This run uses the IHP SG13G2 PDK with a modified .lib file. The gates' delay, capacitance and power values were changed, so the results differ from those of the original IHP SG13G2. The other PDK files (.lef, .gds, wire RC) are unchanged.

===== config.mk =====
export PLATFORM = ihp-sg13g2
export DESIGN_NAME = cmdl_rx_m
export DESIGN_NICKNAME = d
export VERILOG_FILES = /design/src/rtl/cmdl_rx_m.sv
export SDC_FILE = /design/constraint.sdc
export NUM_CORES = 1
export LEC_CHECK = 0
export ABC_CLOCK_PERIOD_IN_PS = 2150
export BUFFER_PORTS_ARGS = -buffer_cell sg13g2_buf_2
export CORE_MARGIN = 30
export CORE_UTILIZATION = 45
export CTS_CLUSTER_SIZE = 4
export DETAILED_ROUTE_END_ITERATION = 6
export LIB_FILES = /design/modified/sg13g2_stdcell_typ_1p20V_25C.lib
export MAX_ROUTING_LAYER = Metal4
export PLACE_DENSITY_LB_ADDON = 0.25
export SETUP_SLACK_MARGIN = 0.2
export SYNTH_ARGS = -nofsm -noshare
export SYNTH_HDL_FRONTEND = slang
export SYNTH_SLANG_ARGS = --single-unit

===== constraint.sdc =====
create_clock -name clk_sys -period 2.15 [get_ports clk_sys]
set_clock_uncertainty 0.05 [all_clocks]
set_input_delay 0.215 -clock clk_sys [delete_from_list [all_inputs] [get_ports clk_sys]]
set_output_delay 0.215 -clock clk_sys [all_outputs]
set_load 0.02 [all_outputs]

===== src/rtl/cmdl_rx_m.sv =====
// cmdl_rx_m: command-link frame receiver.
// Receives 5-byte frames of the form HDR, MOD, ADDR, DATA, CHK. CHK is the
// 8-bit wrap-around sum of MOD, ADDR and DATA. A frame that passes the
// checksum is presented on cmdl_* with a one-cycle cmdl_vld strobe. A bad
// checksum or an inter-byte timeout produces a one-cycle error pulse.
//
// state  | meaning
// -------+------------------------------------------------------------
// S_IDLE | hunting for the header byte; every other byte is dropped
// S_MOD  | header seen; the next byte is the mode/module byte
// S_ADDR | the next byte is the register address
// S_DATA | the next byte is the write data
// S_CHK  | the next byte is the checksum, compared with the running sum
module cmdl_rx_m #(
  parameter logic [7:0]  HDR  = 8'h5A,
  parameter logic [15:0] TOUT = 16'd50000
) (
  input  logic        clk_sys,
  input  logic        rst_n,
  input  logic [7:0]  rx_data,
  input  logic        rx_vld,
  output logic [7:0]  cmdl_mod,
  output logic [7:0]  cmdl_addr,
  output logic [7:0]  cmdl_data,
  output logic        cmdl_vld,
  output logic        busy,
  output logic        err_chk,
  output logic        err_tout,
  output logic [15:0] cnt_ok,
  output logic [15:0] cnt_err
);

  typedef enum logic [2:0] {
    S_IDLE = 3'd0,
    S_MOD  = 3'd1,
    S_ADDR = 3'd2,
    S_DATA = 3'd3,
    S_CHK  = 3'd4
  } state_t;

  // Terminal count of the inter-byte timer.
  localparam logic [15:0] TOUT_TC = TOUT - 16'd1;

  state_t      state_q, state_d;
  logic [7:0]  sum_q;
  logic [7:0]  sh_mod_q, sh_addr_q, sh_data_q;
  logic [15:0] tcnt_q;
  logic        frm_ok, frm_bad, tout_fire;

  // State register.
  always_ff @(posedge clk_sys or negedge rst_n) begin
    if (!rst_n) state_q <= S_IDLE;
    else        state_q <= state_d;
  end

  // Next-state logic and frame verdicts. An arriving byte always has
  // priority over a timeout firing in the same cycle.
  always_comb begin
    state_d   = state_q;
    frm_ok    = 1'b0;
    frm_bad   = 1'b0;
    tout_fire = 1'b0;
    if (rx_vld) begin
      case (state_q)
        S_IDLE:  if (rx_data == HDR) state_d = S_MOD;
        S_MOD:   state_d = S_ADDR;
        S_ADDR:  state_d = S_DATA;
        S_DATA:  state_d = S_CHK;
        S_CHK: begin
          state_d = S_IDLE;
          if (sum_q == rx_data) frm_ok  = 1'b1;
          else                  frm_bad = 1'b1;
        end
        default: state_d = S_IDLE;
      endcase
    end else if (state_q != S_IDLE && tcnt_q == TOUT_TC) begin
      tout_fire = 1'b1;
      state_d   = S_IDLE;
    end
  end

  // Shadow registers and running sum. Payload bytes are not examined, so a
  // header value inside the payload is ordinary data.
  always_ff @(posedge clk_sys or negedge rst_n) begin
    if (!rst_n) begin
      sum_q     <= 8'h00;
      sh_mod_q  <= 8'h00;
      sh_addr_q <= 8'h00;
      sh_data_q <= 8'h00;
    end else if (rx_vld) begin
      case (state_q)
        S_IDLE: if (rx_data == HDR) sum_q <= 8'h00;
        S_MOD: begin
          sh_mod_q <= rx_data;
          sum_q    <= sum_q + rx_data;
        end
        S_ADDR: begin
          sh_addr_q <= rx_data;
          sum_q     <= sum_q + rx_data;
        end
        S_DATA: begin
          sh_data_q <= rx_data;
          sum_q     <= sum_q + rx_data;
        end
        default: ;
      endcase
    end
  end

  // Inter-byte timer: counts silent cycles while a frame is in progress.
  always_ff @(posedge clk_sys or negedge rst_n) begin
    if (!rst_n)                                       tcnt_q <= 16'd0;
    else if (rx_vld || state_q == S_IDLE || tout_fire) tcnt_q <= 16'd0;
    else                                              tcnt_q <= tcnt_q + 16'd1;
  end

  // Command outputs and one-cycle status pulses, registered one cycle after
  // the deciding byte or timeout.
  always_ff @(posedge clk_sys or negedge rst_n) begin
    if (!rst_n) begin
      cmdl_mod  <= 8'h00;
      cmdl_addr <= 8'h00;
      cmdl_data <= 8'h00;
      cmdl_vld  <= 1'b0;
      err_chk   <= 1'b0;
      err_tout  <= 1'b0;
    end else begin
      cmdl_vld <= frm_ok;
      err_chk  <= frm_bad;
      err_tout <= tout_fire;
      if (frm_ok) begin
        cmdl_mod  <= sh_mod_q;
        cmdl_addr <= sh_addr_q;
        cmdl_data <= sh_data_q;
      end
    end
  end

  // Saturating frame counters; a checksum error and a timeout cannot both
  // occur in one cycle, and the error counter steps by one regardless.
  always_ff @(posedge clk_sys or negedge rst_n) begin
    if (!rst_n) begin
      cnt_ok  <= 16'd0;
      cnt_err <= 16'd0;
    end else begin
      if (frm_ok && cnt_ok != 16'hFFFF)                   cnt_ok  <= cnt_ok + 16'd1;
      if ((frm_bad || tout_fire) && cnt_err != 16'hFFFF) cnt_err <= cnt_err + 16'd1;
    end
  end

  assign busy = (state_q != S_IDLE);

endmodule

===== ihp-sg13g2_excerpts/config.mk =====
# From ihp-sg13g2/config.mk (excerpt)
# A value set with ?= is a default, which the design's own settings replace.
export DONT_USE_CELLS += \
sg13g2_lgcp_1 \
sg13g2_sighold \
sg13g2_slgcp_1 \
sg13g2_dfrbp_2
export MIN_ROUTING_LAYER    ?= Metal2
export MAX_ROUTING_LAYER    ?= Metal5

===== ihp-sg13g2_excerpts/tech.lef =====
# From ihp-sg13g2/lef/sg13g2_tech.lef (excerpt)
LAYER Metal2
  TYPE ROUTING ;
  DIRECTION VERTICAL ;
  PITCH 0.48 ;
  WIDTH 0.20 ;
END Metal2
LAYER Metal3
  TYPE ROUTING ;
  DIRECTION HORIZONTAL ;
  PITCH 0.42 ;
  WIDTH 0.20 ;
END Metal3
LAYER Metal4
  TYPE ROUTING ;
  DIRECTION VERTICAL ;
  PITCH 0.48 ;
  WIDTH 0.20 ;
END Metal4
LAYER Metal5
  TYPE ROUTING ;
  DIRECTION HORIZONTAL ;
  PITCH 0.42 ;
  WIDTH 0.20 ;
END Metal5
# From ihp-sg13g2/lef/sg13g2_stdcell.lef (excerpt)
SITE CoreSite
  CLASS CORE ;
  SIZE 0.48 BY 3.78 ;
END CoreSite

===== ihp-sg13g2_excerpts/setRC.tcl =====
# From ihp-sg13g2/setRC.tcl (excerpt)
# kohm/um and pF/um, for estimates until the routed wires are extracted.
set_layer_rc -layer Metal2 -resistance 2.53519E-03 -capacitance 1.69121E-04
set_layer_rc -layer Metal3 -resistance 1.54329E-03 -capacitance 1.82832E-04
set_layer_rc -layer Metal4 -resistance 6.31424E-04 -capacitance 1.66454E-04
set_layer_rc -layer Metal5 -resistance 6.84051E-04 -capacitance 8.57431E-05
set_wire_rc -signal -resistance 2.07259E-03 -capacitance 1.73072E-04
set_wire_rc -clock -resistance 2.48603E-03 -capacitance 1.44812E-04

===== ihp-sg13g2_excerpts/modified/cells.lib =====
/* Modified .lib (not the original IHP SG13G2 values) */
/* Excerpt of the modified library that the flow read. It holds, for a selection of cell families,
   the type with the most instances after synthesis of run 1. It also covers part of the worst setup
   path after synthesis of run 1. Some of that path's arcs have their delay table, with only the
   index points near the path's slews and loads. Of an arc's conditions, only those that set its
   delay on the path are kept. Further tables are examples, with their first few index points only.
   Other cells, attributes and tables are omitted. */
/* /design/modified/sg13g2_stdcell_typ_1p20V_25C.lib (modified) */
library (sg13g2_stdcell_typ_1p20V_25C) {
  delay_model : table_lookup;
  capacitive_load_unit (1,pf);
  leakage_power_unit : "1pW";
  time_unit : "1ns";
  voltage_unit : "1V";
  input_threshold_pct_fall : 50;
  input_threshold_pct_rise : 50;
  nom_voltage : 1.2;
  output_threshold_pct_fall : 50;
  output_threshold_pct_rise : 50;
  slew_lower_threshold_pct_fall : 20;
  slew_lower_threshold_pct_rise : 20;
  slew_upper_threshold_pct_fall : 80;
  slew_upper_threshold_pct_rise : 80;
  power_lut_template (POWER_7x7ds1) {
    variable_1 : input_transition_time;
    variable_2 : total_output_net_capacitance;
  }
  lu_table_template (TIMING_DELAY_7x7ds1) {
    variable_1 : input_net_transition;
    variable_2 : total_output_net_capacitance;
  }
  power_lut_template (passive_POWER_7x1ds1) {
    variable_1 : input_transition_time;
  }
  cell (sg13g2_a21o_1) {
    area : 12.7008;
    cell_leakage_power : 183.623;
    pin (X) {
      direction : "output";
      function : "((A1*A2)+B1)";
    }
    pin (A1) {
      direction : "input";
      capacitance : 0.00315239;
    }
    pin (A2) {
      direction : "input";
      capacitance : 0.00325651;
    }
    pin (B1) {
      direction : "input";
      capacitance : 0.00305269;
    }
  }
  cell (sg13g2_a22oi_1) {
    area : 10.8486;
    pin (Y) {
      direction : "output";
      function : "!((A1*A2)+(B1*B2))";
      timing () {
        related_pin : "A2";
        timing_sense : negative_unate;
        timing_type : combinational;
        when : "(A1 * B1)";
        cell_rise (TIMING_DELAY_7x7ds1) {
          index_1 ("0.0966, 0.174");
          index_2 ("0.001, 0.0234");
          values ( \
            "0.117954, 0.291477", \
            "0.142217, 0.328057" \
          );
        }
      }
    }
    pin (A1) {
      direction : "input";
      capacitance : 0.00360019;
    }
    pin (A2) {
      direction : "input";
      capacitance : 0.003591;
    }
    pin (B1) {
      direction : "input";
      capacitance : 0.00352393;
    }
    pin (B2) {
      direction : "input";
      capacitance : 0.00349785;
    }
  }
  cell (sg13g2_and2_1) {
    area : 9.072;
    cell_leakage_power : 152.747;
    pin (X) {
      direction : "output";
      function : "(A*B)";
    }
    pin (A) {
      direction : "input";
      capacitance : 0.0033816;
    }
    pin (B) {
      direction : "input";
      capacitance : 0.00337304;
    }
  }
  cell (sg13g2_and4_1) {
    area : 14.5152;
    pin (X) {
      direction : "output";
      function : "(A*B*C*D)";
      timing () {
        related_pin : "B";
        timing_sense : positive_unate;
        timing_type : combinational;
        cell_rise (TIMING_DELAY_7x7ds1) {
          index_1 ("0.0186, 0.0966");
          index_2 ("0.001, 0.0234, 0.039");
          values ( \
            "0.159479, 0.263496, 0.319704", \
            "0.196307, 0.300681, 0.357479" \
          );
        }
      }
    }
    pin (A) {
      direction : "input";
      capacitance : 0.00315179;
    }
    pin (B) {
      direction : "input";
      capacitance : 0.0033194;
    }
    pin (C) {
      direction : "input";
      capacitance : 0.00331328;
    }
    pin (D) {
      direction : "input";
      capacitance : 0.00332387;
    }
  }
  cell (sg13g2_buf_1) {
    area : 7.2576;
    cell_leakage_power : 113.627;
    pin (X) {
      direction : "output";
      function : "A";
    }
    pin (A) {
      direction : "input";
      capacitance : 0.00334982;
    }
  }
  cell (sg13g2_buf_4) {
    area : 14.5152;
    pin (X) {
      direction : "output";
      function : "A";
      timing () {
        related_pin : "A";
        timing_sense : positive_unate;
        timing_type : combinational;
        cell_rise (TIMING_DELAY_7x7ds1) {
          index_1 ("0.0966, 0.174");
          index_2 ("0.001, 0.0936");
          values ( \
            "0.110311, 0.185567", \
            "0.139228, 0.216907" \
          );
        }
      }
    }
    pin (A) {
      direction : "input";
      capacitance : 0.00547918;
    }
  }
  cell (sg13g2_dfrbpq_1) {
    area : 48.9888;
    cell_leakage_power : 597.304;
    pin (Q) {
      direction : "output";
      function : "IQ";
      timing () {
        related_pin : "CLK";
        timing_sense : non_unate;
        timing_type : rising_edge;
        cell_rise (TIMING_DELAY_7x7ds1) {
          index_1 ("0.0186, 0.0966, 0.174");
          index_2 ("0.001, 0.0234");
          values ( \
            "0.151623, 0.214909", \
            "0.188067, 0.251911", \
            "0.212965, 0.276693" \
          );
        }
      }
    }
    pin (CLK) {
      direction : "input";
      capacitance : 0.00324053;
      internal_power () {
        rise_power (passive_POWER_7x1ds1) {
          index_1 ("0.0186, 0.0966");
          values ( \
            "0.0111573, 0.0107671" \
          );
        }
      }
    }
    pin (D) {
      direction : "input";
      capacitance : 0.00166096;
    }
    pin (RESET_B) {
      direction : "input";
      capacitance : 0.00595139;
    }
    ff (IQ,IQN) {
      clear : "RESET_B'";
      clocked_on : "CLK";
      next_state : "D";
    }
  }
  cell (sg13g2_inv_1) {
    area : 5.4432;
    cell_leakage_power : 74.9738;
    pin (Y) {
      direction : "output";
      function : "!(A)";
      timing () {
        related_pin : "A";
        timing_sense : negative_unate;
        timing_type : combinational;
        cell_rise (TIMING_DELAY_7x7ds1) {
          index_1 ("0.0186, 0.0966");
          index_2 ("0.001, 0.0234");
          values ( \
            "0.0172743, 0.0713134", \
            "0.0334601, 0.106998" \
          );
        }
      }
    }
    pin (A) {
      direction : "input";
      capacitance : 0.00301082;
    }
  }
  cell (sg13g2_mux2_1) {
    area : 18.144;
    cell_leakage_power : 448.337;
    pin (X) {
      direction : "output";
      function : "(!S*A0)+(S*A1)";
      timing () {
        related_pin : "A0";
        timing_sense : positive_unate;
        timing_type : combinational;
        cell_rise (TIMING_DELAY_7x7ds1) {
          index_1 ("0.0186, 0.0966");
          index_2 ("0.001, 0.0234");
          values ( \
            "0.0863164, 0.163473", \
            "0.125117, 0.202637" \
          );
        }
      }
      internal_power () {
        related_pin : "S";
        rise_power (POWER_7x7ds1) {
          index_1 ("0.0186, 0.0966, 0.174");
          index_2 ("0.001, 0.0234");
          values ( \
            "0.0122536, 0.0127674", \
            "0.0121303, 0.0126181", \
            "0.0120882, 0.0124804" \
          );
        }
      }
    }
    pin (A0) {
      direction : "input";
      capacitance : 0.00342008;
    }
    pin (A1) {
      direction : "input";
      capacitance : 0.00354807;
    }
    pin (S) {
      direction : "input";
      capacitance : 0.00621188;
    }
  }
  cell (sg13g2_nand2_1) {
    area : 7.2576;
    cell_leakage_power : 157.616;
    pin (Y) {
      direction : "output";
      function : "!(A*B)";
    }
    pin (A) {
      direction : "input";
      capacitance : 0.00415574;
    }
    pin (B) {
      direction : "input";
      capacitance : 0.00428849;
    }
  }
  cell (sg13g2_nand4_1) {
    area : 10.8864;
    pin (Y) {
      direction : "output";
      function : "!(A*B*C*D)";
      timing () {
        related_pin : "B";
        timing_sense : negative_unate;
        timing_type : combinational;
        cell_fall (TIMING_DELAY_7x7ds1) {
          index_1 ("0.0186, 0.0966");
          index_2 ("0.001, 0.0234");
          values ( \
            "0.0562663, 0.196866", \
            "0.0767126, 0.222168" \
          );
        }
      }
    }
    pin (A) {
      direction : "input";
      capacitance : 0.00413428;
    }
    pin (B) {
      direction : "input";
      capacitance : 0.00433489;
    }
    pin (C) {
      direction : "input";
      capacitance : 0.00436186;
    }
    pin (D) {
      direction : "input";
      capacitance : 0.00431905;
    }
  }
  cell (sg13g2_nor2_1) {
    area : 7.2576;
    cell_leakage_power : 73.8019;
    pin (Y) {
      direction : "output";
      function : "!(A+B)";
      timing () {
        related_pin : "A";
        timing_sense : negative_unate;
        timing_type : combinational;
        cell_rise (TIMING_DELAY_7x7ds1) {
          index_1 ("0.0186, 0.0966, 0.174");
          index_2 ("0.001, 0.0234, 0.039");
          values ( \
            "0.0465622, 0.191938, 0.291593", \
            "0.0728278, 0.226484, 0.326474", \
            "0.0870995, 0.256628, 0.357893" \
          );
        }
      }
    }
    pin (A) {
      direction : "input";
      capacitance : 0.00310149;
    }
    pin (B) {
      direction : "input";
      capacitance : 0.00297744;
    }
  }
  cell (sg13g2_o21ai_1) {
    area : 9.072;
    cell_leakage_power : 174.763;
    pin (Y) {
      direction : "output";
      function : "!((A1+A2)*B1)";
      timing () {
        related_pin : "A1";
        timing_sense : negative_unate;
        timing_type : combinational;
        cell_rise (TIMING_DELAY_7x7ds1) {
          index_1 ("0.0186, 0.0966");
          index_2 ("0.001, 0.0234, 0.039");
          values ( \
            "0.0808782, 0.270589, 0.400491", \
            "0.115371, 0.309799, 0.440043" \
          );
        }
      }
    }
    pin (A1) {
      direction : "input";
      capacitance : 0.00505732;
    }
    pin (A2) {
      direction : "input";
      capacitance : 0.0050109;
    }
    pin (B1) {
      direction : "input";
      capacitance : 0.00481445;
    }
  }
  cell (sg13g2_or2_1) {
    area : 9.072;
    cell_leakage_power : 176.938;
    pin (X) {
      direction : "output";
      function : "(A+B)";
      timing () {
        related_pin : "A";
        timing_sense : positive_unate;
        timing_type : combinational;
        cell_rise (TIMING_DELAY_7x7ds1) {
          index_1 ("0.0186, 0.0966");
          index_2 ("0.001, 0.0234, 0.039");
          values ( \
            "0.064258, 0.139469, 0.188982", \
            "0.106625, 0.182432, 0.232006" \
          );
        }
      }
    }
    pin (A) {
      direction : "input";
      capacitance : 0.00365375;
    }
    pin (B) {
      direction : "input";
      capacitance : 0.00339974;
    }
  }
  cell (sg13g2_xnor2_1) {
    area : 14.5152;
    cell_leakage_power : 372.005;
    pin (Y) {
      direction : "output";
      function : "!(A^B)";
      internal_power () {
        related_pin : "B";
        rise_power (POWER_7x7ds1) {
          index_1 ("0.0186, 0.0966");
          index_2 ("0.001, 0.0234");
          values ( \
            "0.00906831, 0.00903062", \
            "0.00868392, 0.00886364" \
          );
        }
      }
    }
    pin (A) {
      direction : "input";
      capacitance : 0.00556557;
    }
    pin (B) {
      direction : "input";
      capacitance : 0.00503743;
    }
  }
  cell (sg13g2_xor2_1) {
    area : 14.5152;
    pin (X) {
      direction : "output";
      function : "(A^B)";
      timing () {
        related_pin : "B";
        timing_sense : positive_unate;
        timing_type : combinational;
        when : "!A";
        cell_rise (TIMING_DELAY_7x7ds1) {
          index_1 ("0.0186, 0.0966");
          index_2 ("0.001, 0.0234, 0.039");
          values ( \
            "0.0830933, 0.225715, 0.324361", \
            "0.117855, 0.262888, 0.362369" \
          );
        }
      }
    }
    pin (A) {
      direction : "input";
      capacitance : 0.00568782;
    }
    pin (B) {
      direction : "input";
      capacitance : 0.00508425;
    }
  }
}

# results with the modified .lib
Cells and area after synthesis of run 1, for the excerpt's cell types
{"lib_cell": "dfrbpq_1", "count": 110, "total_area_um2": 5388.8}
{"lib_cell": "mux2_1", "count": 45, "total_area_um2": 816.5}
{"lib_cell": "nor2_1", "count": 45, "total_area_um2": 326.6}
{"lib_cell": "nand2_1", "count": 34, "total_area_um2": 246.8}
{"lib_cell": "xnor2_1", "count": 29, "total_area_um2": 420.9}
{"lib_cell": "xor2_1", "count": 26, "total_area_um2": 377.4}
{"lib_cell": "inv_1", "count": 23, "total_area_um2": 125.2}
{"lib_cell": "o21ai_1", "count": 21, "total_area_um2": 190.5}
{"lib_cell": "a21o_1", "count": 12, "total_area_um2": 152.4}
{"lib_cell": "and2_1", "count": 11, "total_area_um2": 99.8}
{"lib_cell": "buf_1", "count": 9, "total_area_um2": 65.3}
{"lib_cell": "nand4_1", "count": 8, "total_area_um2": 87.1}
{"lib_cell": "and4_1", "count": 4, "total_area_um2": 58.1}
{"lib_cell": "buf_4", "count": 4, "total_area_um2": 58.1}
{"lib_cell": "or2_1", "count": 4, "total_area_um2": 36.3}
{"lib_cell": "a22oi_1", "count": 3, "total_area_um2": 32.5}
{"lib_cell": "other types (17)", "count": 70, "total_area_um2": 798.3}
{"lib_cell": "all cells", "count": 458, "total_area_um2": 9280.5}

Cell delays on the worst setup path before layout of run 1
Ideal clock, no wire load.
{"block": "synth_path_start", "path_type": "flip-flop to flip-flop", "launch_clk_at_ns": 0.0000}
{"lib_cell": "dfrbpq_1", "pins": "CLK to Q", "edges": "rise to rise", "in_slew_ns": 0.0000, "fanout": 4, "load_cap_pF": 0.0174, "cell_delay_ns": 0.1891, "t_out_ns": 0.1891}
{"lib_cell": "and4_1", "pins": "B to X", "edges": "rise to rise", "in_slew_ns": 0.0776, "fanout": 1, "load_cap_pF": 0.0039, "cell_delay_ns": 0.2010, "t_out_ns": 0.3901}
{"lib_cell": "buf_2", "pins": "A to X", "edges": "rise to rise", "in_slew_ns": 0.0538, "fanout": 5, "load_cap_pF": 0.0208, "cell_delay_ns": 0.1014, "t_out_ns": 0.4915}
{"lib_cell": "and4_1", "pins": "B to X", "edges": "rise to rise", "in_slew_ns": 0.0534, "fanout": 2, "load_cap_pF": 0.0087, "cell_delay_ns": 0.2116, "t_out_ns": 0.7031}
{"lib_cell": "nand4_1", "pins": "B to Y", "edges": "rise to fall", "in_slew_ns": 0.0782, "fanout": 2, "load_cap_pF": 0.0065, "cell_delay_ns": 0.1072, "t_out_ns": 0.8103}
{"lib_cell": "a22oi_1", "pins": "A2 to Y", "edges": "fall to rise", "in_slew_ns": 0.0992, "fanout": 1, "load_cap_pF": 0.0057, "cell_delay_ns": 0.1554, "t_out_ns": 0.9657}
{"lib_cell": "buf_4", "pins": "A to X", "edges": "rise to rise", "in_slew_ns": 0.1197, "fanout": 10, "load_cap_pF": 0.0480, "cell_delay_ns": 0.1575, "t_out_ns": 1.1232}
{"lib_cell": "and4_1", "pins": "D to X", "edges": "rise to rise", "in_slew_ns": 0.0653, "fanout": 1, "load_cap_pF": 0.0052, "cell_delay_ns": 0.2148, "t_out_ns": 1.3380}
{"lib_cell": "xor2_1", "pins": "B to X", "edges": "rise to rise", "in_slew_ns": 0.0621, "fanout": 1, "load_cap_pF": 0.0016, "cell_delay_ns": 0.1066, "t_out_ns": 1.4447}
{"block": "synth_path_end", "arrival_ns": 1.4447, "t_required_ns": 1.9760, "path_slack_ns": 0.5313}

# results with the modified .lib
==> flow_metrics.env, run 1 <==
export IMPL_dpl_hpwl_um=12750
export IMPL_ys_seq_area_frac=0.5807
export IMPL_grt_max_degree=17
export IMPL_cp_top_family="buffers and inverters"
export IMPL_ant_nets=0
export IMPL_core_area_um2=20010
export IMPL_cp_start_kind="register"
export IMPL_finalWirelength_um=16210
export IMPL_violations="fanout limit"
export IMPL_drv_fanout=1
export IMPL_arrival_ps=1930
export IMPL_die_area_um2=41460
export IMPL_fmax_mhz=574.9
export IMPL_cts_buffers=17
export IMPL_via_per_inst=6.010
export IMPL_cp_slowest_stage_delay_ps=270
export IMPL_syn2layout_area_growth_pct=16.54
export IMPL_initialDrtViolationCount=182
export IMPL_metal3WireLength_um=7153
export IMPL_r2r_start="sum_q[2]"
export IMPL_place_ws_ps=231.2
export IMPL_ys_ff_latch=110
export IMPL_cp_max_fo=8
export IMPL_synth_avg_cell_area_um2=20.26
export IMPL_ys_types=33
export IMPL_report_final_slew_viol_count=0
export IMPL_cellPowerDensity_nw_per_um2=548.5
export IMPL_clk_path_buf_depth=2
export IMPL_timing_max_cap_violations=0
export IMPL_metal2_length_um=8922
export IMPL_min_from="rx_data[3]"
export IMPL_rows=37
export IMPL_hold_violations=0
export IMPL_wl_metal4_um=138
export IMPL_path_class="register to register"
export IMPL_critPathBufInv=3
export IMPL_gr_usage_all_layers=0.07238
export IMPL_status="finished, violations left"
export IMPL_power_mw=5.932
export IMPL_io_pins=71
export IMPL_portBuffers=70
export IMPL_cts_num_sinks=110
export IMPL_cts_tree="built"
export IMPL_vias=3450
export IMPL_layout_drive_gt1_share=0.1725
export IMPL_cts_hold_buf=0
export IMPL_routedWlPerCell_um=28.25
export IMPL_setup_worst_path_start="sum_q[2]"
export IMPL_cts_htree_levels=4
export IMPL_ir_drop_mv=13.89
export IMPL_gp_congestion=0.6327
export IMPL_min_period_ps=1739
export IMPL_syn_inst=458
export IMPL_grt_pass1_vias=3698
export IMPL_required_ps=2340
export IMPL_place_inst=552
export IMPL_slowest_stage="dfrbpq_1"
export IMPL_clk_latency_ps=350
export IMPL_nWellTaps=0
export IMPL_post_route_period_util=0.8090
export IMPL_multi_input_area_um2=3563
export IMPL_die_h_um=203.6
export IMPL_firstDrtPassIters=4
export IMPL_antenna_found_initial=0
export IMPL_ys_warn_count=1
export IMPL_grt_pass1_wl_um=24930
export IMPL_rsz0062_at_grt="false"
export IMPL_fillers=1057
export IMPL_initial_core_util=0.4639
export IMPL_regArea_um2=5389
export IMPL_root_buffer="buf_8"
export IMPL_setup_tns_ps=0
export IMPL_syn_nets=469
export IMPL_clk_pin_slew_ps=30
export IMPL_layoutNonFillerInstCount=574
export IMPL_overflow=0
export IMPL_setup_violations=0
export IMPL_min_path_type="input pin to register"
export IMPL_path_common_cell="buf_1"
export IMPL_fin_ws_ps=410.7
export IMPL_drc=0
export IMPL_p_leak_nw=970.9
export IMPL_relSlewSlack=0.8465
export IMPL_syn_cell_area_um2=9281
export IMPL_crit_path_end_kind="register"
export IMPL_worstMarginPinSlew_ps=384.9
export IMPL_die_width_um=203.6
export IMPL_fin_nets=585
export IMPL_diodes=0
export IMPL_cp_cell_sequence="xor2_1, nor4_2, nand3b_1, buf_1, buf_1, buf_1, mux2_1"
[where the power goes]
group / total [mW] / internal, mW / switching [mW]
combinational: 0.820 / 0.411 / 0.408
sequential: 3.45 / 3.25 / 0.204
clock: 1.66 / 0.979 / 0.681
total: 5.93 / 4.64 / 1.29
[cell type report]
type                    count  area share
multi-input cells         308      0.3295
clock buffers              19     0.07063
repair buffers            114     0.09009
inverters                  23     0.01158
flip-flops and latches    110      0.4982
[state kept, by name (all words and copies together), names as in the netlist, 3 cells and up]
name	count
cnt_err	16
cnt_ok	16
tcnt_q	16
cmdl_addr	8
cmdl_data	8
cmdl_mod	8
sh_addr_q	8
sh_data_q	8
sh_mod_q	8
sum_q	8
state_q	3
[final timing paths]
path                                      to  slack (ps)  cells after the start
worst min-delay path             sh_mod_q[3]          80                      2
max in group asynchronous          tcnt_q[3]        1280                      4
worst max register to register   cmdl_mod[1]         410                      7
min in group asynchronous         cnt_err[2]         210                      2
worst max-delay path             cmdl_mod[1]         410                      7
worst min register to register  sh_addr_q[1]         250                      2
[layout by cell type (no fill, tap or decap), drive strengths merged]
master and n:
buf 133, dfrbpq 110, nor2 45, mux2 45
nand2 34, xnor2 29, xor2 26, inv 23
o21ai 21, nand3 16, a21o 12, and2 11
nor3 11, nand4 8, nand2b 8, nor4 7
nor2b 6, a21oi 5, and4 4, and3 4
or2 4, nand3b 3, a22oi 3, a221oi 3
or3 2, or4 1
[what timing repair did]
item | CTS | global route
setup buffers | 0 | 3
gates resized for setup | 0 | 0
endpoints found under the hold margin | 0 | 0
setup endpoints to repair | 0 | 16
[worst reg2reg max path, delay by kind of cell (launching register included)]
kind	cells	stage delay [ps]
xor+xnor	1	140
buf+inv	3	620
flops	1	270
mux	1	200
simple gates	2	360
[cells by family (layout without fill, tap and decap cells)]
| family | Yosys count | in the layout | synth area share |
|---|---|---|---|
| simple gates | 164 | 164 | 0.1593 |
| flops | 110 | 110 | 0.5807 |
| buf+inv | 40 | 156 | 0.03539 |
| compound gates | 44 | 44 | 0.05062 |
| mux | 45 | 45 | 0.08798 |
| xor+xnor | 55 | 55 | 0.08602 |
[cells in the mapped netlist]
cell,instances,area [um2]
buf_1,9,65.32
xor2_1,26,377.4
or2_1,4,36.29
nand2_1,34,246.8
nor3_1,9,81.65
and4_1,4,58.06
xnor2_1,29,420.9
nor3_2,2,32.66
nand2b_1,6,54.43
dfrbpq_1,110,5389
o21ai_1,21,190.5
nand4_1,8,87.09
nand3b_1,3,38.10
a21oi_1,4,36.29
inv_1,23,125.2
a21o_1,12,152.4
a221oi_1,3,43.55
buf_4,4,58.06
a21oi_2,1,14.52
nand2b_2,2,29.03
and3_1,4,50.80
or3_1,2,25.40
nor2b_1,6,54.43
a22oi_1,3,32.55
nor2_1,45,326.6
or4_1,1,14.52
nor4_2,2,43.55
nand3_1,16,145.2
and2_1,11,99.79
buf_2,1,9.072
nor4_1,5,54.43
mux2_1,45,816.5
buf_8,3,70.76
[routing by layer]
layer / vias up / track usage / part of all wire
Metal2: 1559 / 0.1280 / 0.55
Metal5: - / - / 0
Metal1: 1861 / - / -
Metal3: 30 / 0.08550 / 0.44
Metal4: 0 / 0 / 0.0085
[metrics by stage]
step | utilization | hold slack [ps] | instance area, um2
6_report | 0.5406 | 76.49 | 10820
5_1_grt | 0.5406 | 42.12 | 10820
4_1_cts | 0.5391 | 40.70 | 10780
3_5_place_dp | 0.5009 | 236.4 | 10020
3_3_place_gp | 0.5009 | 237.4 | 10020
2_1_floorplan | - | 219.7 | 9281
(Power assumes the default switching activity.)
==> run 2, diff against run 1 <==
--- a/config.mk
+++ b/config.mk
@@ -5,7 +5,8 @@
 export SDC_FILE = /design/constraint.sdc
 export NUM_CORES = 1
 export LEC_CHECK = 0
-export ABC_CLOCK_PERIOD_IN_PS = 2150
+export ABC_AREA = 1
+export ABC_CLOCK_PERIOD_IN_PS = 1400
 export BUFFER_PORTS_ARGS = -buffer_cell sg13g2_buf_2
 export CORE_MARGIN = 30
 export CORE_UTILIZATION = 45
==> constraint.sdc (replaced) <==
create_clock -name clk_sys -period 1.4 [get_ports clk_sys]
set_clock_uncertainty 0.05 [all_clocks]
set_input_delay 0.14 -clock clk_sys [delete_from_list [all_inputs] [get_ports clk_sys]]
set_output_delay 0.14 -clock clk_sys [all_outputs]
set_load 0.02 [all_outputs]
# results with the modified .lib
==> run 2 against run 1 <==
The flow finishes with violations (fanout limit, setup timing). Power rose by 66%. Global-route usage rose by 1.5 points. Synthesized cell count rose by 23%. Synthesized area rose by 1.1%. Count of clock-buffer cells in the layout did not move.
==> flow_metrics.env, run 2 <==
export IMPL_ys_types=29
export IMPL_root_buffer="buf_8"
export IMPL_synth_top_area_frac=0.5744
export IMPL_die_area_um2=41780
export IMPL_ys_seq_area_frac=0.5744
export IMPL_portBuffers=70
export IMPL_ant_nets=0
export IMPL_finalWirelength_um=20420
export IMPL_cts_buffers=17
export IMPL_synth_top_area_cell="dfrbpq_1"
export IMPL_violations="fanout limit, setup timing"
export IMPL_via_per_inst=5.383
export IMPL_path_class="register to register"
export IMPL_final_common_cell="buf_1"
export IMPL_reg_top3="cnt_err x16, cnt_ok x16, tcnt_q x16"
export IMPL_drv_fanout=1
export IMPL_metal2_length_um=11650
export IMPL_utilization=0.6437
export IMPL_io_pins=71
export IMPL_wl_metal4_um=378
export IMPL_min_period_ps=1625
export IMPL_fmax_mhz=615.3
export IMPL_required_ps=1600
export IMPL_critPathBufInv=3
export IMPL_cp_start_kind="register"
export IMPL_gp_congestion=0.6503
export IMPL_syn_nets=573
export IMPL_cp_cell_sequence="nand3_1, nor3_2, nand4_1, nor2b_2, nand4_1, nor2b_2, buf_1, buf_2, nand3_1, nand2_2, nand2b_1, nand2_1, inv_1"
export IMPL_syn_cell_area_um2=9382
export IMPL_ir_drop_mv=23.63
export IMPL_fin_ws_ps=-225.3
export IMPL_cellPowerDensity_nw_per_um2=738.7
export IMPL_ys_flop_type="dfrbpq_1"
export IMPL_post_route_period_util=1.161
export IMPL_clk_pin_slew_ps=30
export IMPL_report_final_slew_viol_count=0
export IMPL_vias=4732
export IMPL_drc=0
export IMPL_layout_common_cells="buf_1 (181), nand2_1 (109), dfrbpq_1 (94), buf_2 (94), nand2_2 (68)"
export IMPL_clk_path_buf_depth=2
export IMPL_firstDrtPassIters=4
export IMPL_antenna_found_initial=0
export IMPL_crit_path_end_kind="register"
export IMPL_die_width_um=204.4
export IMPL_synth_avg_cell_area_um2=16.69
export IMPL_rsz0062_at_grt="true"
export IMPL_status="finished, violations left"
export IMPL_overflow=0
export IMPL_yosysMostFrequentCell="nand2_1"
export IMPL_routedWlPerCell_um=23.24
export IMPL_gr_usage_all_layers=0.08700
export IMPL_slowest_stage="dfrbpq_2"
export IMPL_cts_htree_levels=4
export IMPL_relSlewSlack=0.8925
export IMPL_rows=38
export IMPL_initial_core_util=0.4536
export IMPL_grt_max_degree=17
export IMPL_ys_ff_latch=110
export IMPL_power_mw=9.835
export IMPL_grt_pass1_vias=4756
export IMPL_die_h_um=204.4
export IMPL_timing_max_cap_violations=0
export IMPL_cp_slowest_stage_delay_ps=180
export IMPL_clk_latency_ps=350
export IMPL_layoutNonFillerInstCount=879
export IMPL_p_leak_nw=824.3
export IMPL_worstMarginPinSlew_ps=269.5
export IMPL_grt_pass1_wl_um=30720
export IMPL_fillers=1023
export IMPL_hold_violations=0
export IMPL_min_path_type="input pin to register"
export IMPL_cts_tree="built"
export IMPL_regArea_um2=5418
export IMPL_nWellTaps=0
export IMPL_place_inst=725
export IMPL_syn2layout_area_growth_pct=41.91
export IMPL_diodes=0
export IMPL_syn_inst=562
export IMPL_fin_nets=877
export IMPL_arrival_ps=1820
export IMPL_synth_area_leaders="dfrbpq_1 (57%), nand2_1 (13%), mux2_1 (4.6%), nand3_1 (4.4%), inv_1 (3.7%)"
export IMPL_metal3WireLength_um=8391
export IMPL_cp_top_family="simple AND/OR/NAND/NOR gates"
export IMPL_core_area_um2=20680
export IMPL_ys_warn_count=1
export IMPL_multi_input_area_um2=3843
export IMPL_synth_commonest_cells="nand2_1 (173), dfrbpq_1 (110), inv_1 (64), nand3_1 (46), o21ai_1 (37)"
export IMPL_setup_violations=41
export IMPL_initialDrtViolationCount=301
export IMPL_cp_max_fo=4
export IMPL_dpl_hpwl_um=13790
export IMPL_layout_drive_gt1_share=0.2969
export IMPL_cts_num_sinks=110
## run 2: cell types whose count changed after synthesis, sizes merged, moves of 8 or more
cell / delta
nand2: +143
inv: +42
nor2: -31
nand3: +30
mux2: -21
o21ai: +16
xor2: -16
xnor2: -14
a21o: -12
and2: -10
nor3: -8
## run 2: power breakdown
group / internal [mW] / switching, mW
Clock: 1.53 / 1.10
Sequential: 5.04 / 0.228
Combinational: 0.819 / 1.12
Total: 7.39 / 2.44
## run 2: worst reg2reg max path, stage delays in order (launching register included)
cell,delay (ps)
dfrbpq_2,180
nand3_1,130
nor3_2,160
nand4_1,150
nor2b_2,110
nand4_1,160
nor2b_2,100
buf_1,90
buf_2,90
nand3_1,120
nand2_2,60
nand2b_1,50
nand2_1,30
inv_1,30
## run 2: final cells by class
type,count,area share
clock buffer,19,0.05737
timing repair buffer,298,0.2103
clock inverter,13,0.005315
multi-input combinational,374,0.2886
inverter,65,0.03148
sequential,110,0.4069
## run 2: path summary, 6_finish.rpt
check	from	end	slack (ps)	depth (start not counted)
min in group asynchronous	rst_n	tcnt_q[12]	380	2
hold / removal	rx_data[7]	sh_mod_q[7]	50	3
max in group asynchronous	rst_n	cnt_err[15]	430	4
setup reg to reg	cnt_ok[2]	cnt_ok[0]	-230	13
hold reg to reg	cnt_err[15]	cnt_err[15]	230	1
setup / recovery	cnt_ok[2]	cnt_ok[0]	-230	13
## run 2: timing repair
item / 4_1_cts / 5_1_grt
setup endpoints to repair: 74 / 83
endpoints found under the hold margin: 1 / 1
hold buffers: 1 / 1
setup buffers: 88 / 32
pin swaps: 34 / 27
gates resized for setup: 69 / 68
## run 2: kinds of logic after synthesis
family,Yosys count,synth area share
AOI/OAI and AO/OA,43,0.04158
xor gates and xnor gates,25,0.03868
buffers and inverters,78,0.05163
DFF,110,0.5744
muxes,24,0.04641
and+or+nand+nor,282,0.2473
## run 2: routing by layer
| layer | vias to the layer above | global-route usage | part of all wire |
|---|---|---|---|
| Metal3 | 86 | 0.09631 | 0.41 |
| Metal2 | 2133 | 0.1621 | 0.57 |
| Metal1 | 2513 | - | - |
| Metal5 | - | - | 0 |
| Metal4 | 0 | 0 | 0.019 |
## run 2: stage by stage
step                setup TNS (ps)  instance area (um2)  hold slack, ps  setup WS [ps]
finish                       -5268                13310           53.89         -225.3
global route                -10250                13310           30.06         -339.7
CTS                          -2759                12730           2.738         -125.2
detailed placement           -3354                10880           227.7         -134.8
global placement             -2113                10880           225.8         -91.94
floorplan                    -5864                 9566           158.7         -265.7
==> run 3, diff against run 2 <==
--- a/config.mk
+++ b/config.mk
@@ -8,10 +8,14 @@
 export ABC_AREA = 1
 export ABC_CLOCK_PERIOD_IN_PS = 1400
 export BUFFER_PORTS_ARGS = -buffer_cell sg13g2_buf_2
+export CELL_PAD_IN_SITES_DETAIL_PLACEMENT = 1
+export CELL_PAD_IN_SITES_GLOBAL_PLACEMENT = 1
 export CORE_MARGIN = 30
-export CORE_UTILIZATION = 45
+export CORE_UTILIZATION = 42
+export CTS_CLUSTER_DIAMETER = 100
 export CTS_CLUSTER_SIZE = 4
 export DETAILED_ROUTE_END_ITERATION = 6
+export GPL_ROUTABILITY_DRIVEN = 0
 export LIB_FILES = /design/modified/sg13g2_stdcell_typ_1p20V_25C.lib
 export MAX_ROUTING_LAYER = Metal4
 export PLACE_DENSITY_LB_ADDON = 0.25
# results with the modified .lib
==> run 3 against run 2 <==
The flow still finishes with violations (fanout limit, setup timing). First-iteration DRC count fell by 31%. Non-clock buffer count fell by 15. Critical path depth rose by 2. Final area fell by 1.4%. Wire length rose by 13%. Count of clock-buffer cells in the layout did not move. Via count rose by 1.3%. Register-to-register slack improved by 40 ps. Combinational power fell by 4%. Worst hold slack improved by 4.7 ps.
==> flow_metrics.env, run 3 (same netlist as run 2, synthesis figures left out) <==
export IMPL_cp_cell_sequence="nand3_1, nor2b_2, nand2_2, nor2b_2, buf_1, buf_2, buf_2, buf_2, buf_2, buf_2, buf_1, buf_1, xor2_1, nand2_2, nand2_1"
export IMPL_violations="fanout limit, setup timing"
export IMPL_grt_pass1_vias=5103
export IMPL_layout_drive_gt1_share=0.3137
export IMPL_fmax_mhz=629.2
export IMPL_cts_num_sinks=110
export IMPL_clk_path_buf_depth=2
export IMPL_rows=39
export IMPL_portBuffers=70
export IMPL_cellPowerDensity_nw_per_um2=747.2
export IMPL_die_width_um=209.5
export IMPL_grt_max_degree=17
export IMPL_min_period_ps=1589
export IMPL_ant_nets=0
export IMPL_fin_nets=862
export IMPL_vias=4794
export IMPL_final_common_cell="buf_1"
export IMPL_arrival_ps=1780
export IMPL_core_area_um2=21940
export IMPL_metal3WireLength_um=8997
export IMPL_nWellTaps=0
export IMPL_report_final_slew_viol_count=0
export IMPL_wl_metal4_um=487
export IMPL_slowest_stage="dfrbpq_2"
export IMPL_drc=0
export IMPL_utilization=0.5985
export IMPL_fin_ws_ps=-189.3
export IMPL_syn2layout_area_growth_pct=39.93
export IMPL_setup_tns_ps=-4764
export IMPL_firstDrtPassIters=4
export IMPL_crit_path_end_kind="register"
export IMPL_diodes=0
export IMPL_setup_violations=41
export IMPL_drv_fanout=1
export IMPL_via_per_inst=5.549
export IMPL_cts_htree_levels=4
export IMPL_fillers=1451
export IMPL_r2r_start="cnt_err[1]"
export IMPL_layout_common_cells="buf_1 (159), nand2_1 (107), buf_2 (104), dfrbpq_1 (96), nand2_2 (70)"
export IMPL_place_ws_ps=-181.9
export IMPL_min_from="rx_data[7]"
export IMPL_io_pins=71
export IMPL_status="finished, violations left"
export IMPL_cp_start_kind="register"
export IMPL_setup_worst_path_start="cnt_err[1]"
export IMPL_grt_pass1_wl_um=35400
export IMPL_clk_pin_slew_ps=30
export IMPL_relSlewSlack=0.8867
export IMPL_dpl_hpwl_um=15900
export IMPL_min_path_type="input pin to register"
export IMPL_routedWlPerCell_um=26.80
export IMPL_overflow=0
export IMPL_cts_buffers=17
export IMPL_path_class="register to register"
export IMPL_timing_max_cap_violations=0
export IMPL_gr_usage_all_layers=0.09523
export IMPL_die_area_um2=43870
export IMPL_cts_tree="built"
export IMPL_clk_latency_ps=360
export IMPL_antenna_found_initial=0
export IMPL_worstMarginPinSlew_ps=284.1
export IMPL_power_mw=9.811
export IMPL_reg_top3="cnt_err x16, cnt_ok x16, tcnt_q x16"
export IMPL_cp_slowest_stage_delay_ps=190
export IMPL_root_buffer="buf_8"
export IMPL_post_route_period_util=1.135
export IMPL_path_common_cell="buf_2"
export IMPL_metal2_length_um=13670
export IMPL_finalWirelength_um=23160
export IMPL_initialDrtViolationCount=208
export IMPL_die_h_um=209.5
export IMPL_hold_violations=0
export IMPL_required_ps=1590
export IMPL_rsz0062_at_grt="true"
export IMPL_p_leak_nw=808.1
export IMPL_initial_core_util=0.4277
export IMPL_cp_max_fo=2
export IMPL_ir_drop_mv=15.92
run 3: cell types whose count changed in the layout (fill, tap and decap cells not counted), sizes merged:
cell         previous run  this run
buf                   315       301
dlygate4sd3             2         1
run 3: area by class of cell:
class | instances | area [um2] | share of cell area
clock buffer | 19 | 763.9 | 0.05818
clock inverter | 13 | 70.76 | 0.005390
inverter | 65 | 420.9 | 0.03206
multi-input combinational | 374 | 3854 | 0.2935
sequential | 110 | 5414 | 0.4124
timing repair buffer | 283 | 2605 | 0.1985
run 3: path summary, 6_finish.rpt:
path,to,slack (ps),depth (start not counted)
max,cnt_err[6],-190,15
min,sh_data_q[7],60,3
max reg2reg,cnt_err[6],-190,15
min reg2reg,cnt_err[15],240,1
max in group asynchronous,sum_q[1],770,3
min in group asynchronous,cmdl_addr[1],160,2
run 3: worst max-delay path: cells and delay by family, from the launching register on:
kind                   cells  cell delay [ps]
XOR/XNOR                   1              160
buffers and inverters      8              610
flip-flops                 1              190
AND/OR/NAND/NOR            6              490
run 3: timing repair:
item / in CTS / in global routing
hold buffers: 1 / 0
gates resized for setup: 64 / 73
endpoints found under the setup margin: 69 / 86
setup buffers: 81 / 23
hold endpoints to repair: 1 / 0
pin swaps: 24 / 31
run 3: where the power goes:
group | internal, mW | switching (mW) | total (mW)
clock | 1.53 | 1.14 | 2.67
sequential | 5.04 | 0.245 | 5.28
combinational | 0.728 | 1.12 | 1.85
run 3: routing by layer:
metal / part of all wire / track usage / vias up
Metal5: 0 / - / -
Metal4: 0.021 / 0 / 0
Metal3: 0.39 / 0.09917 / 81
Metal2: 0.59 / 0.1854 / 2229
Metal1: - / - / 2484
run 3: stage by stage:
step | instances | hold slack, ps | cell area, um2
3_3_place_gp | 727 | 225.1 | 10940
2_1_floorplan | 562 | 158.7 | 9566
4_1_cts | 841 | 22.64 | 12650
6_report | 864 | 58.54 | 13130
5_1_grt | 864 | 43.13 | 13130
3_5_place_dp | 727 | 228.9 | 10940
